$ cat src/rtl/fifo_rd_arbiter.sv
// fifo_rd_arbiter: shares the async FIFO read port round-robin among NUM_REQ consumers, bursts capped at MAX_BURST words.
// Latency: grant 1 cycle after req in IDLE; dvalid 1 cycle after rq, so req->dvalid is 2 cycles minimum.
// Backpressure: rq is held low while the output register is full and its owner's ready is low; dout/dvalid hold.
module fifo_rd_arbiter #(
  parameter int NUM_REQ   = 4,
  parameter int DSIZE     = 8,
  parameter int MAX_BURST = 4
) (
  input  logic               rclk,
  input  logic               rrst,
  input  logic               rempty,
  input  logic [DSIZE-1:0]   rdata,
  output logic               rq,
  input  logic [NUM_REQ-1:0] req,
  input  logic [NUM_REQ-1:0] ready,
  output logic [NUM_REQ-1:0] grant,
  output logic [DSIZE-1:0]   dout,
  output logic [NUM_REQ-1:0] dvalid
);

  localparam int IW = (NUM_REQ > 1) ? $clog2(NUM_REQ) : 1;
  localparam int CW = $clog2(MAX_BURST + 1);
  localparam logic [CW-1:0]      BURST_MAX  = CW'(MAX_BURST);
  localparam logic [CW-1:0]      BURST_LAST = CW'(MAX_BURST - 1);
  localparam logic [NUM_REQ-1:0] GRANT_ONE  = NUM_REQ'(1);

  typedef enum logic {IDLE = 1'b0, XFER = 1'b1} state_t;

  state_t        state;
  state_t        state_nxt;
  logic [IW-1:0] owner;
  logic [IW-1:0] last;
  logic [IW-1:0] pick;
  logic [CW-1:0] cnt;
  logic          owner_req;
  logic          out_free;
  logic          release_grant;

  // First requester strictly after l, wrapping; returns l itself when only l requests.
  function automatic logic [IW-1:0] rr_pick(input logic [NUM_REQ-1:0] r,
                                            input logic [IW-1:0]      l);
    logic [IW-1:0] sel;
    logic [IW-1:0] ix;
    logic          found;
    sel   = l;
    found = 1'b0;
    for (int k = 1; k <= NUM_REQ; k++) begin
      ix = IW'((int'(l) + k) % NUM_REQ);
      if (!found && r[ix]) begin
        sel   = ix;
        found = 1'b1;
      end
    end
    return sel;
  endfunction

  // Round-robin candidate for the next grant, only consumed in IDLE.
  always_comb begin
    pick = rr_pick(req, last);
  end

  // State register.
  always_ff @(posedge rclk) begin
    if (rrst) state <= IDLE;
    else      state <= state_nxt;
  end

  // Next state: leave IDLE on any request, leave XFER when the grant is released.
  always_comb begin
    state_nxt = state;
    case (state)
      IDLE:    if (|req)         state_nxt = XFER;
      XFER:    if (release_grant) state_nxt = IDLE;
      default:                   state_nxt = IDLE;
    endcase
  end

  // FSM outputs: read request and grant release, both combinational on the current cycle.
  always_comb begin
    owner_req     = req[owner];
    out_free      = ~|dvalid | (|(dvalid & ready));
    rq            = 1'b0;
    release_grant = 1'b0;
    if (state == XFER) begin
      rq            = owner_req & ~rempty & (cnt < BURST_MAX) & out_free;
      release_grant = (rq & (cnt == BURST_LAST)) | ~owner_req;
    end
  end

  // Grant bookkeeping: owner, one-hot grant, burst count and last winner.
  always_ff @(posedge rclk) begin
    if (rrst) begin
      grant <= '0;
      owner <= '0;
      last  <= IW'(NUM_REQ - 1);
      cnt   <= '0;
    end else if (state == IDLE) begin
      if (|req) begin
        grant <= GRANT_ONE << pick;
        owner <= pick;
        cnt   <= '0;
      end
    end else begin
      if (rq) cnt <= cnt + CW'(1);
      if (release_grant) begin
        grant <= '0;
        last  <= owner;
      end
    end
  end

  // Output register: load on rq tagged with the current owner, else drain when the tagged consumer takes it.
  always_ff @(posedge rclk) begin
    if (rrst) begin
      dout   <= '0;
      dvalid <= '0;
    end else if (rq) begin
      dout   <= rdata;
      dvalid <= grant;
    end else if (|(dvalid & ready)) begin
      dvalid <= '0;
    end
  end

endmodule

$ cat config.mk
export PLATFORM = asap7
export DESIGN_NAME = fifo_rd_arbiter
export DESIGN_NICKNAME = d
export VERILOG_FILES = /design/src/rtl/fifo_rd_arbiter.sv
export SDC_FILE = /design/constraint.sdc
export NUM_CORES = 1
export LEC_CHECK = 0
export BUFFER_PORTS_ARGS = -buffer_cell BUFx2_ASAP7_75t_R
export CORE_MARGIN = 1
export CORE_UTILIZATION = 45
export CORNER = WC
export CTS_CLUSTER_DIAMETER = 10
export DETAILED_ROUTE_END_ITERATION = 16
export PLACE_DENSITY = 0.76
export SETUP_SLACK_MARGIN = 20.0
export SYNTH_ARGS = -nofsm -noshare
export SYNTH_HDL_FRONTEND = slang
export SYNTH_SLANG_ARGS = --single-unit
$ cat constraint.sdc
# times in ps, capacitances in fF
create_clock -name rclk -period 810 [get_ports rclk]
set_input_delay 162 -clock rclk [delete_from_list [all_inputs] [get_ports rclk]]
set_output_delay 162 -clock rclk [all_outputs]
set_load 2 [all_outputs]
# Yosys cells after proc, flatten, opt, wreduce, memory -nomap -nowiden
# Cells that the tools add are included.
classes:
  n_addsub: 5
  mul: 0
  n_div: 0
  order_cmp: 6
  n_eq_ne: 3
  n_shift: 1
  muxes: 30
  bitwise: 10
  reduce_logical: 16
op_table:
  columns: ["cell", "count"]
  rows:
  - ["$mux W4", 5]
  - ["$lt A2 B3 Y1 const B", 5]
  - ["$mux W1", 12]
  - ["$reduce_or A4 Y1", 3]
  - ["$bmux W1 S2", 5]
  - ["$mux W3", 3]
  - ["$mux W2", 4]
  - ["$reduce_and A2 Y1", 4]
  - ["$add A2 B1 Y2 const B", 2]
  - ["$add A2 B2 Y2 const B", 2]
  - ["$and A1 B1 Y1", 4]
  - ["$and A4 B4 Y4", 1]
  - ["$logic_not A1 Y1", 4]
  - ["$reduce_bool A2 Y1", 2]
  - ["$shl A1 B2 Y4 const A", 1]
  - ["$add A3 B1 Y3 const B", 1]
  - ["$eq A3 B2 Y1 const B", 1]
  - ["$logic_and A1 B1 Y1", 3]
  - ["$lt A3 B3 Y1 const B", 1]
  - ["$not A1 Y1", 3]
  - ["$ne A2 B1 Y1 const B", 1]
  - ["$ne A2 B2 Y1 const B", 1]
  - ["$or A1 B1 Y1", 2]
  - ["$pmux W1 S2", 1]
word_totals:
  ff_bits: 24
  latch_bits: 0
  ram_bits: 0
  romBits: 0
  elab_cells: 78
  n_memories: 0

# Longest topological paths before layout
# Gate-level depths: netlist of the first run.
logic_depth:
  ltp_word: 16
  ltp_mapped: 8

# Worst setup path after synthesis of the first run
# OpenSTA, ideal clock, no wires.
synth_timing:
  path_kind: "input -> output"
  from: "input req[3]"
  to: "output rq"
  arrival_time_ps: 346.0
  slack_ps: 302.0
  cell_stages: 5
  path_buffers: 0
  path_cell_list: "INVx1 > OA211x2 > NOR2x2 > NAND2x1 > INVx1"
synth_between:
  elab_chain_cells: 6
synth_rtl:
  columns: ["element", "line_no", "source"]
  rows:
  - ["start, declared", "14", "input logic [NUM_REQ-1:0] req,"]
  - ["$bmux W1 S2", "80", "owner_req = req[owner];"]
  - ["$mux W1 (implied by the code)", "80", null]
  - ["$and A1 B1 Y1 (3 in series)", "85", "rq = owner_req & ~rempty & (cnt < BURST_MAX) & out_free;"]
  - ["$mux W1", "84", "if (state == XFER) begin"]
  - ["end, declared", "13", "output logic rq,"]
# Every way passes these cells. The select of a mux whose other input is x is not followed.

# Worst setup path in the final report of the first run
layout_timing:
  from: "register state"
  to: "output rq"
layout_between:
  elab_chain_cells: 1
layout_rtl:
  columns: ["element", "line_no", "source"]
  rows:
  - ["start, declared", "29", "state_t state;"]
  - ["start signal, assigned", "65", "else state <= state_nxt;"]
  - ["$mux W1", "84", null]
# Every way passes these cells.

==> results of run 1 <==
==> Yosys cell counts, types with 2 or more instances <==
cell type   n
AND4x1      2
AO22x1      3
NAND2x1     5
BUFx6f      3
INVx2       4
OA21x2      5
AND3x1     15
NOR2x1      4
AO21x1     16
AND2x2      4
OAI21x1     3
DFFHQNx1   24
BUFx2      12
OA211x2    12
NAND3x1     2
AO221x1     3
AOI21x1     3
AND5x1      5
AOI22x1     2
INVx1      27
==> worst register-to-register path: stages (launching register included) <==
cell	delay, ps
DFFHQNx1	143
INVx5	29
AND3x1	30
OA31x2	74
NAND2x1	78
AO221x2	72
==> power breakdown <==
part | internal (mW) | switching [mW] | total, mW | leakage (nW)
registers | 0.0310 | 0.00188 | 0.0329 | 64.5
clock network | 0.00474 | 0.00803 | 0.0128 | 4.71
logic | 0.00865 | 0.0104 | 0.0192 | 210
==> flip-flops by register name, indices dropped and copies added, names as in the netlist <==
name    count
cnt         3
dout        8
dvalid      4
grant       4
last        2
owner       2
state       1
==> metal layers <==
layer	share of wire [%]	GRT usage [%]
M7	0	0
M6	0	0
M5	6.0	2.81
M4	7.9	1.72
M3	48	11.0
M2	38	13.7
==> final cells by class <==
| type | instances | area share (%) |
|---|---|---|
| multi-input cells | 95 | 44.8 |
| flip-flops and latches | 24 | 30.2 |
| repair buffers | 35 | 11.0 |
| inverters | 32 | 6.54 |
| well taps | 48 | 6.04 |
| clock buffers | 4 | 1.45 |
==> stage by stage <==
stage	utilization (%)	power, mW	hold WS (ps)	area (µm²)
final	53.4	0.0649	97.2	23.2
after global routing	53.4	0.0671	92.5	23.2
after CTS	53.4	0.0654	94.7	23.2
after detailed placement	52.7	0.0533	109	22.8
after global placement	52.7	0.0532	110	22.8
after floorplan	-	0.0513	101	20.5
==> kinds of logic (layout without fill, tap and decap cells) <==
logic type	Yosys count	in the layout	synth area share (%)
buf+inv	48	71	15.1
compound gates	53	53	30.3
flops	24	24	34.2
simple gates	42	42	20.4
==> final timing paths <==
check,cells past startpoint,slack (ps),start,to
worst max register to register,5,363,state,cnt[1]
worst min register to register,3,100,owner[1],last[1]
worst max-delay path,6,159,state,rq
worst min-delay path,2,97,rrst,cnt[0]
==> implementation parameters, run 1 <==
Parameter                              Value

Drt
  Wire length reported by the detailed router    368 µm
  Post-detailed-route count of antenna-violating nets    0
  Routed vias/inst    around 6.5
  Routed wire length on M3    175 µm
  DRC violation total after the first TritonRoute iteration    7
  Drt wl/cell    1.55 µm
  Number of detailed-routing iterations run before antenna repair    2
  Routed M2 length    approximately 140 µm
  Vias after detailed routing    1,550
  DRC violation count after routing    0
  Routed M4 length    29 µm

Yosys
  Syn. warnings    1
  Post-synthesis instance area    20.5 µm²
  Top-area cell type share of the netlist area    34.2%
  Synthesized area per cell    0.123 µm²
  Net count after synthesis    around 190
  Post-synth top flop    DFFHQNx1
  Share of the yosys chip area belonging to registers    34.2%
  Synthesized netlist cell count    167
  Fraction of registers with async set or reset after synthesis    0%
  Synth Register Bits    24
  Cell taking the most area after synthesis    DFFHQNx1
  Number of distinct library cells after synthesis    33
  Largest cells by area after synthesis    DFFHQNx1, AO21x1, OA211x2

Job
  Max-cap violations    0

Final layout
  Post-layout instance count excluding filler cells    between 200 and 250
  FF+latch area    7.00 µm²
  Leading cell types in the layout, fill and taps excluded    BUFx2, INVx1, DFFHQNx1, AO21x1, AND3x1
  Fraction of layout cells with a size suffix above 1    a little under two fifths
  Commonest non-fill, non-tap cell in the layout    BUFx2
  Number of nets in the final layout    210
  Layout overhead on the synthesized area    13.2%
  Total inserted antenna cells    0
  # fillers    245
  Multi-input logic area    just over 10 µm²

Clock tree
  Clock-pin slew reported for the worst setup and hold paths after clock tree synthesis    62 ps
  Count of instances resized after the clock tree is built    0
  TritonCTS clock tree    done
  Worst-Skew Late Latency    72 ps
  Root buffer cell    BUFx2
  Post-CTS Hold Fix Bufs    0
  Number of buffers created by CTS    3
  Post-CTS Setup Repair Bufs    0
  # clock sinks    24
  Clock Tree Buf Depth    2
  Total number of H-tree levels    1

Setup path
  Required time of the critical path    about 650 ps
  Worst Setup End Kind    output pin
  CP max-delay cell    DFFHQNx1
  Crit path largest cell delay    143 ps
  Cells along the critical path    INVx5 > AND3x1 > OA31x2 > NAND2x1 > INVx1 > BUFx2
  Count of buffering cells on the critical path with inverters included    3
  Crit path max fanout    17
  Critical setup path kind    reg -> out
  Critical Path AT    489 ps
  Critical Path Source Type    register
  Dominant delay contributor by cell family on the critical path    flip-flops

Timing
  Actual transition at the worst max-transition pin    237 ps
  Post-route minimum period    651 ps
  Total Negative Setup Slacks    0 ps
  Worst-case clock skew    7.19 ps
  Upper clock frequency limit    1.54 GHz
  Worst slew margin relative to its limit    26.1%
  Count of endpoints failing hold in the final timing report    0
  RSZ-0062 raised after global routing    false
  Final period utilization    80.4%
  Final setup vio count    0
  Final-report max-slew violation count    0
  Final setup margin    159 ps

Placement
  Half-perimeter wire length of the detailed placement result    280 µm
  Placed Instances    234
  Quantity of I/O buffers inserted on ports    35
  Pre-CTS setup slack    194 ps
  Final weighted congestion in routability-driven placement    ~0.49

Power
  PD cells    approximately 2800 mW/mm²
  Worst-case vdd ir drop    0.593 mV
  Leakage power    ~280 nW

Global routing
  Total grt overflow    0
  Vias in the first global route    roughly 1,400
  Wire length of the first global-routing pass    608 µm
  Global-route usage over all layers    5.98%
  Largest net degree at the start of global routing    25

Run status
  Run status    finished, final reports clean

Worst hold path
  Classification of the worst-slack hold path    in -> reg

Floorplanning
  Core region area    43.4 µm²
  Boundary Pins    36
  Chip Height    8.74 µm
  Die Width    8.74 µm
  Die ar.    76.5 µm²
  Starting density of the core    a little under half
  Number of rows created at floorplan    24
Note: power is estimated with default switching activity, not from simulation.
==> inputs of run 2 (changes only) <==
==> constraint.sdc (replaced) <==
# times in ps, capacitances in fF
create_clock -name rclk -period 630 [get_ports rclk]
set_input_delay 126 -clock rclk [delete_from_list [all_inputs] [get_ports rclk]]
set_output_delay 126 -clock rclk [all_outputs]
set_load 2 [all_outputs]
==> run 2 against run 1 <==
  * Global-route usage about the same
  * Worst hold slack worse by 34 ps
  * Combinational power up 29%
  * First-iteration DRC count grew to 6.0 times the previous value
  * Setup slack got worse by 95 ps
  * Sequential share of layout area down 0.19 points
  * Die area did not move
  * Clock skew barely moved
  * Sequential power rose by 29%
  * Flip-flop and latch count did not move
  * Clock-buffer cell count unchanged
  * Design area increased by 0.63%
  * Largest cell class unchanged
  * Largest power group unchanged
==> implementation parameters, run 2 (synthesis results as in run 1) <==
Parameter                              Value

Power
  Worst-case vdd ir drop    0.844 mV (+42%)
  Leakage power    282 nW (+0.80%)
  PD cells    3570 mW/mm² (+28%)

Setup path
  Required time of the critical path    504 ps (-144 ps)
  Worst Setup End Kind    output pin
  Crit path max fanout    17 (unchanged)
  Critical Path AT    440 ps (-49 ps)
  Critical setup path kind    reg -> out
  Critical Path Source Type    register

Final layout
  Number of nets in the final layout    212 (+0.95%)
  Register containing the most flip-flops in the final layout    dout
  Total inserted antenna cells    0 (unchanged)
  Final Core Density    53.8% (+0.34 points)
  # fillers    235 (-4.1%)
  Number of flip-flops in the largest register    8 (unchanged)
  Leading cell types in the layout, fill and taps excluded    BUFx2, INVx1, DFFHQNx1, AO21x1, AND3x1
  Commonest non-fill, non-tap cell in the layout    BUFx2
  Layout overhead on the synthesized area    14.0%
  Registers with the most flip-flops    dout: 8 flops, dvalid: 4 flops, grant: 4 flops
  Fraction of layout cells with a size suffix above 1    37.5% (+0.66 points)

Clock tree
  Root buffer cell    BUFx2
  # clock sinks    24 (unchanged)
  Total number of H-tree levels    1 (unchanged)
  Post-CTS Hold Fix Bufs    0 (unchanged)
  Worst-Skew Late Latency    72 ps (about the same)
  Clock-pin slew reported for the worst setup and hold paths after clock tree synthesis    62 ps (about the same)
  Number of buffers created by CTS    3 (unchanged)
  TritonCTS clock tree    done
  Clock Tree Buf Depth    2 (unchanged)
  Count of instances resized after the clock tree is built    0 (unchanged)
  Post-CTS Setup Repair Bufs    0 (unchanged)

Drt
  Routed vias/inst    6.41 (-1.5%)
  Post-detailed-route count of antenna-violating nets    0 (unchanged)
  Number of detailed-routing iterations run before antenna repair    3 (+1)
  Uppermost signal routing layer after detailed routing    M5
  Routed wire length on M3    176 µm (+0.57%)
  DRC violation count after routing    0 (unchanged)
  Routed M2 length    134 µm (-4.3%)
  DRC violation total after the first TritonRoute iteration    42 (+35)
  Routed M4 length    31 µm (+6.9%)
  Drt wl/cell    1.51 µm (-2.2%)
  Vias after detailed routing    1,539 (-0.71%)
  Wire length reported by the detailed router    363 µm (-1.4%)

Timing
  Final-report max-slew violation count    0 (unchanged)
  Worst-case clock skew    7.20 ps (+0.00617 ps)
  Actual transition at the worst max-transition pin    168 ps (-68.0 ps)
  Post-route minimum period    566 ps
  Final setup vio count    0 (unchanged)
  Total Negative Setup Slacks    0 ps (unchanged)
  Hold_ws    63.2 ps (-34.0 ps)
  Worst slew margin relative to its limit    47.3% (+21 points)
  RSZ-0062 raised after global routing    false
  Final period utilization    89.8%
  Count of endpoints failing hold in the final timing report    0 (unchanged)
  Upper clock frequency limit    1.77 GHz

Floorplanning
  Die ar.    76.5 µm² (unchanged)
  Number of rows created at floorplan    24 (unchanged)
  Die Width    8.74 µm (unchanged)
  Starting density of the core    47.2% (unchanged)
  Core region area    43.4 µm² (unchanged)
  Chip Height    8.74 µm (unchanged)
  Boundary Pins    36 (unchanged)

Job
  Max-cap violations    0 (unchanged)

Placement
  Final weighted congestion in routability-driven placement    0.484 (-2.2%)
  Quantity of I/O buffers inserted on ports    35 (unchanged)
  Half-perimeter wire length of the detailed placement result    285 µm (+2.0%)

Worst hold path
  Classification of the worst-slack hold path    in -> reg

Global routing
  Total grt overflow    0 (unchanged)
  Global-route usage over all layers    6.02% (+0.035 points)
  Wire length of the first global-routing pass    605 µm (-0.49%)
  Vias in the first global route    1,470 (+1.6%)
  Largest net degree at the start of global routing    18 (-28%)

Run status
  Run status    finished, final reports clean
[run 2: per-stage QoR]
step           setup slack [ps]  instance area [µm²]  power (mW)  cells
3_5_place_dp                133                 23.0      0.0686    236
5_1_grt                    39.0                 23.3      0.0863    240
3_3_place_gp                135                 23.0      0.0685    236
4_1_cts                    61.3                 23.3      0.0840    240
2_1_floorplan               194                 20.5      0.0659    167
6_report                   64.0                 23.3      0.0834    240
[run 2: area by class of cell]
class / instances / area (µm²) / area share, %
Multi-Input combinational cell: 95 / 10.4 / 44.5
Inverter: 32 / 1.52 / 6.50
Tap cell: 48 / 1.40 / 6.00
Clock buffer: 4 / 0.335 / 1.44
Sequential cell: 24 / 7.00 / 30.0
Timing Repair Buffer: 37 / 2.70 / 11.6
[run 2: worst max-delay path: stages, from the launching register on]
cell	delay (ps)
DFFHQNx1	141
INVx5	27
AND3x1	41
OA31x2	80
NAND2x1	28
INVx1	17
BUFx2	32
[run 2: power by group]
part / leakage (nW) / switching (mW) / internal (mW)
Combinational: 212 / 0.0132 / 0.0113
Sequential: 64.5 / 0.00241 / 0.0398
Clock: 4.71 / 0.0103 / 0.00610
Total: 282 / 0.0260 / 0.0571
[run 2: metal layers]
| metal | track usage, % | up-vias |
|---|---|---|
| M7 | 0 | - |
| M6 | 0 | 0 |
| M5 | 2.86 | 0 |
| M4 | 1.98 | 27 |
| M3 | 11.6 | 99 |
| M2 | 13.0 | 781 |
| M1 | - | 632 |
[run 2: final timing paths]
kind	from	end	slack, ps	cells past startpoint
max	state	rq	64	6
min	rrst	cnt[0]	63	2
max reg2reg	state	cnt[1]	192	6
min reg2reg	owner[1]	last[1]	101	3
==> inputs of run 3 (changes only) <==
--- a/config.mk
+++ b/config.mk
@@ -5,6 +5,7 @@
 export SDC_FILE = /design/constraint.sdc
 export NUM_CORES = 1
 export LEC_CHECK = 0
+export ABC_AREA = 1
 export BUFFER_PORTS_ARGS = -buffer_cell BUFx2_ASAP7_75t_R
 export CORE_MARGIN = 1
 export CORE_UTILIZATION = 45
==> run 3 against run 2 <==
  * Register-to-register slack got worse by 21 ps
  * Critical path type unchanged
  * Design area rose by 4.4%
  * Non-clock buffer count fell by 2
  * Maximum frequency rose by 3.5%
  * Die area rose by 2.0%
  * Highest routed layer unchanged
  * Largest power group unchanged
==> implementation parameters, run 3 <==
Parameter                              Value

Yosys
  Syn. warnings    1 (unchanged)
  Share of the yosys chip area belonging to registers    33.3% (-0.88 points)
  Post-synth top flop    DFFHQNx1
  Largest cells by area after synthesis    DFFHQNx1, OA21x2, OAI21x1
  Most frequently used cell type in the post-synthesis netlist    INVx1
  Number of distinct library cells after synthesis    25 (-24%)
  Cell taking the most area after synthesis    DFFHQNx1
  Synthesized netlist cell count    169 (+1.2%)
  Cell types with the highest counts after synthesis    INVx1, DFFHQNx1, OA21x2, NOR2x1, OAI21x1
  Top-area cell type share of the netlist area    33.3% (-0.88 points)
  Post-synthesis instance area    21.0 µm² (+2.6%)
  Fraction of registers with async set or reset after synthesis    0% (unchanged)
  Synthesized area per cell    0.124 µm² (+1.4%)
  Net count after synthesis    188 (+1.1%)
  Synth Register Bits    24 (unchanged)

Drt
  Routed M2 length    152 µm (+13%)
  Routed vias/inst    5.68 (-11%)
  Wire length reported by the detailed router    349 µm (-3.9%)
  DRC violation total after the first TritonRoute iteration    40 (-4.8%)
  Number of detailed-routing iterations run before antenna repair    2 (-1)
  Vias after detailed routing    1,419 (-7.8%)
  DRC violation count after routing    0 (unchanged)
  Drt wl/cell    1.40 µm (-7.7%)
  Routed M4 length    20 µm (-35%)
  Routed wire length on M3    162 µm (-8.0%)
  Post-detailed-route count of antenna-violating nets    0 (unchanged)

Clock tree
  Count of instances resized after the clock tree is built    0 (unchanged)
  Worst-Skew Late Latency    72 ps (about the same)
  Total number of H-tree levels    1 (unchanged)
  Post-CTS Setup Repair Bufs    0 (unchanged)
  Number of buffers created by CTS    3 (unchanged)
  Clock-pin slew reported for the worst setup and hold paths after clock tree synthesis    65 ps (+3 ps)
  # clock sinks    24 (unchanged)
  TritonCTS clock tree    done
  Root buffer cell    BUFx2
  Post-CTS Hold Fix Bufs    0 (unchanged)
  Clock Tree Buf Depth    2 (unchanged)

Job
  Max-cap violations    0 (unchanged)

Setup path
  Cells along the critical path    INVx2 > AND3x1 > OAI21x1 > NOR2x2 > BUFx2
  Required time of the critical path    504 ps (about the same)
  Worst r2r dst    last[0]
  CP max-delay cell    DFFHQNx1
  Critical Path Source Type    register
  Critical Path AT    421 ps (-19 ps)
  Crit path largest cell delay    125 ps (-15 ps)
  Count of buffering cells on the critical path with inverters included    2 (-1)
  Launch point of the critical path    state
  R2R Path Start    state
  Crit path max fanout    11 (-6)
  Dominant delay contributor by cell family on the critical path    flip-flops
  Critical setup path kind    reg -> out
  Reg2Reg Depth    7 (+1)
  Setup slack, reg-to-reg    172 ps (-21 ps)
  Worst Setup End Kind    output pin

Final layout
  Post-layout instance count excluding filler cells    250 (+4.2%)
  Register containing the most flip-flops in the final layout    dout
  Number of flip-flops in the largest register    8 (unchanged)
  Total inserted antenna cells    0 (unchanged)
  Layout overhead on the synthesized area    15.9%
  Commonest non-fill, non-tap cell in the layout    BUFx2
  Fraction of layout cells with a size suffix above 1    40.5% (+3.0 points)
  Number of nets in the final layout    220 (+3.8%)
  Leading cell types in the layout, fill and taps excluded    BUFx2, INVx1, OA21x2, DFFHQNx1, NOR2x1
  Registers with the most flip-flops    dout: 8 flops, dvalid: 4 flops, grant: 4 flops

Global routing
  Wire length of the first global-routing pass    593 µm (-2.0%)
  Vias in the first global route    1,440 (-2.0%)
  Global-route track usage on M2    13.1% (+0.094 points)
  Global-route usage over all layers    5.79% (-0.23 points)
  Global Route M3 Usage    11.6% (+0.050 points)
  M4 Usage GRT    1.70% (-0.28 points)
  Largest net degree at the start of global routing    20 (+2)
  Total grt overflow    0 (unchanged)
  Grt peak-use layer    M2

Timing
  Actual transition at the worst max-transition pin    187 ps (+18.4 ps)
  RSZ-0062 raised after global routing    false
  Hold_ws    75.0 ps (+11.9 ps)
  Worst slew margin relative to its limit    41.6% (-5.8 points)
  Worst-case clock skew    7.60 ps (+0.397 ps)
  Final setup vio count    0 (unchanged)
  Post-route minimum period    547 ps (-19.3 ps)
  Final period utilization    86.8% (-3.1 points)
  Final setup margin    83.3 ps (+19.3 ps)
  Upper clock frequency limit    1.83 GHz (+3.5%)
  Final-report max-slew violation count    0 (unchanged)
  Count of endpoints failing hold in the final timing report    0 (unchanged)
  Total Negative Setup Slacks    0 ps (unchanged)

Worst hold path
  Worst-case hold path end point    cnt[2]
  Hold wc startpoint    cnt[2]
  Classification of the worst-slack hold path    reg -> reg
  Min-Delay Path Depth    1 (-1)

Floorplanning
  Number of rows created at floorplan    25 (+4.2%)
  Core region area    45.9 µm² (+5.8%)
  Die Width    8.83 µm (+1.0%)
  Starting density of the core    45.7% (-1.4 points)
  Chip Height    8.83 µm (+1.0%)
  Die ar.    78.0 µm² (+2.0%)
  Boundary Pins    36 (unchanged)

Power
  Internal    0.0575 mW (+0.64%)
  Switching power    0.0304 mW (+17%)
  PD cells    3620 mW/mm² (+1.4%)
  Sequential fraction of design power    48.4% (-2.3 points)
  Leakage power    293 nW (+4.2%)
  Share of power burned in the clock network    19.0% (-0.7 points)
  Combinational power share    32.7% (+3.1 points)
  Worst-case vdd ir drop    0.909 mV (+7.6%)
  Fraction of power spent switching nets    34.5% (+3.4 points)

Run status
  Run status    finished, final reports clean

Placement
  Quantity of I/O buffers inserted on ports    35 (unchanged)
  Pre-CTS setup slack    131 ps (-1.75 ps)
  Placed Instances    246 (+4.2%)
  Final weighted congestion in routability-driven placement    0.500 (+3.4%)
  Half-perimeter wire length of the detailed placement result    276 µm (-3.1%)
## run 3: cell families (layout without fill, tap and decap cells)
kind of cell	after synthesis	count (layout)	share of synthesized area [%]
compound gates	60	60	33.1
buf+inv	44	75	12.8
flops	24	24	33.3
simple gates	41	41	20.8
## run 3: per-layer routing
layer,part of all wire (%),up-vias
M5,3.4,0
M6,0,0
M2,44,733
M4,5.7,18
M3,46,59
M7,0,-
M1,-,609
## run 3: power groups by stage
| stage | sequential (mW) | combinational (mW) | clock [mW] |
|---|---|---|---|
| after floorplan | 0.0436 | 0.0258 | 0 |
| after global placement | 0.0442 | 0.0288 | 0 |
| after detailed placement | 0.0442 | 0.0290 | 0 |
| after CTS | 0.0427 | 0.0291 | 0.0168 |
| after global routing | 0.0429 | 0.0305 | 0.0178 |
| final | 0.0427 | 0.0288 | 0.0167 |
## run 3: metrics by stage
step / instance area [µm²] / utilization (%) / power, mW
after detailed placement: 24.0 / 52.3 / 0.0732
after floorplan: 21.0 / - / 0.0694
after CTS: 24.3 / 53.0 / 0.0886
after global routing: 24.3 / 53.0 / 0.0912
final: 24.3 / 53.0 / 0.0882
after global placement: 24.0 / 52.3 / 0.0730
## run 3: worst max-delay path by stage
stage               to  slack [ps]  depth (start not counted)
CTS                 rq          83                          5
floorplan           rq         199                          7
global placement    rq         134                          8
global route        rq          71                          5
finish              rq          83                          5
detailed placement  rq         131                          8
## run 3: final cells by class
class,instances,area (µm²)
inverter,36,1.68
timing repair buffer,35,2.55
multi-input combinational,101,11.3
fill,249,21.6
tap,50,1.46
sequential,24,7.00
clock buffer,4,0.335
## run 3: worst register-to-register path, stage delays in order, from the launching register on
cell and delay (ps):
DFFHQNx1 125, INVx2 44, AND3x1 55, OAI21x1 29, NOR2x2 46, AOI21x1 66, OA21x2 58, NAND2x2 16
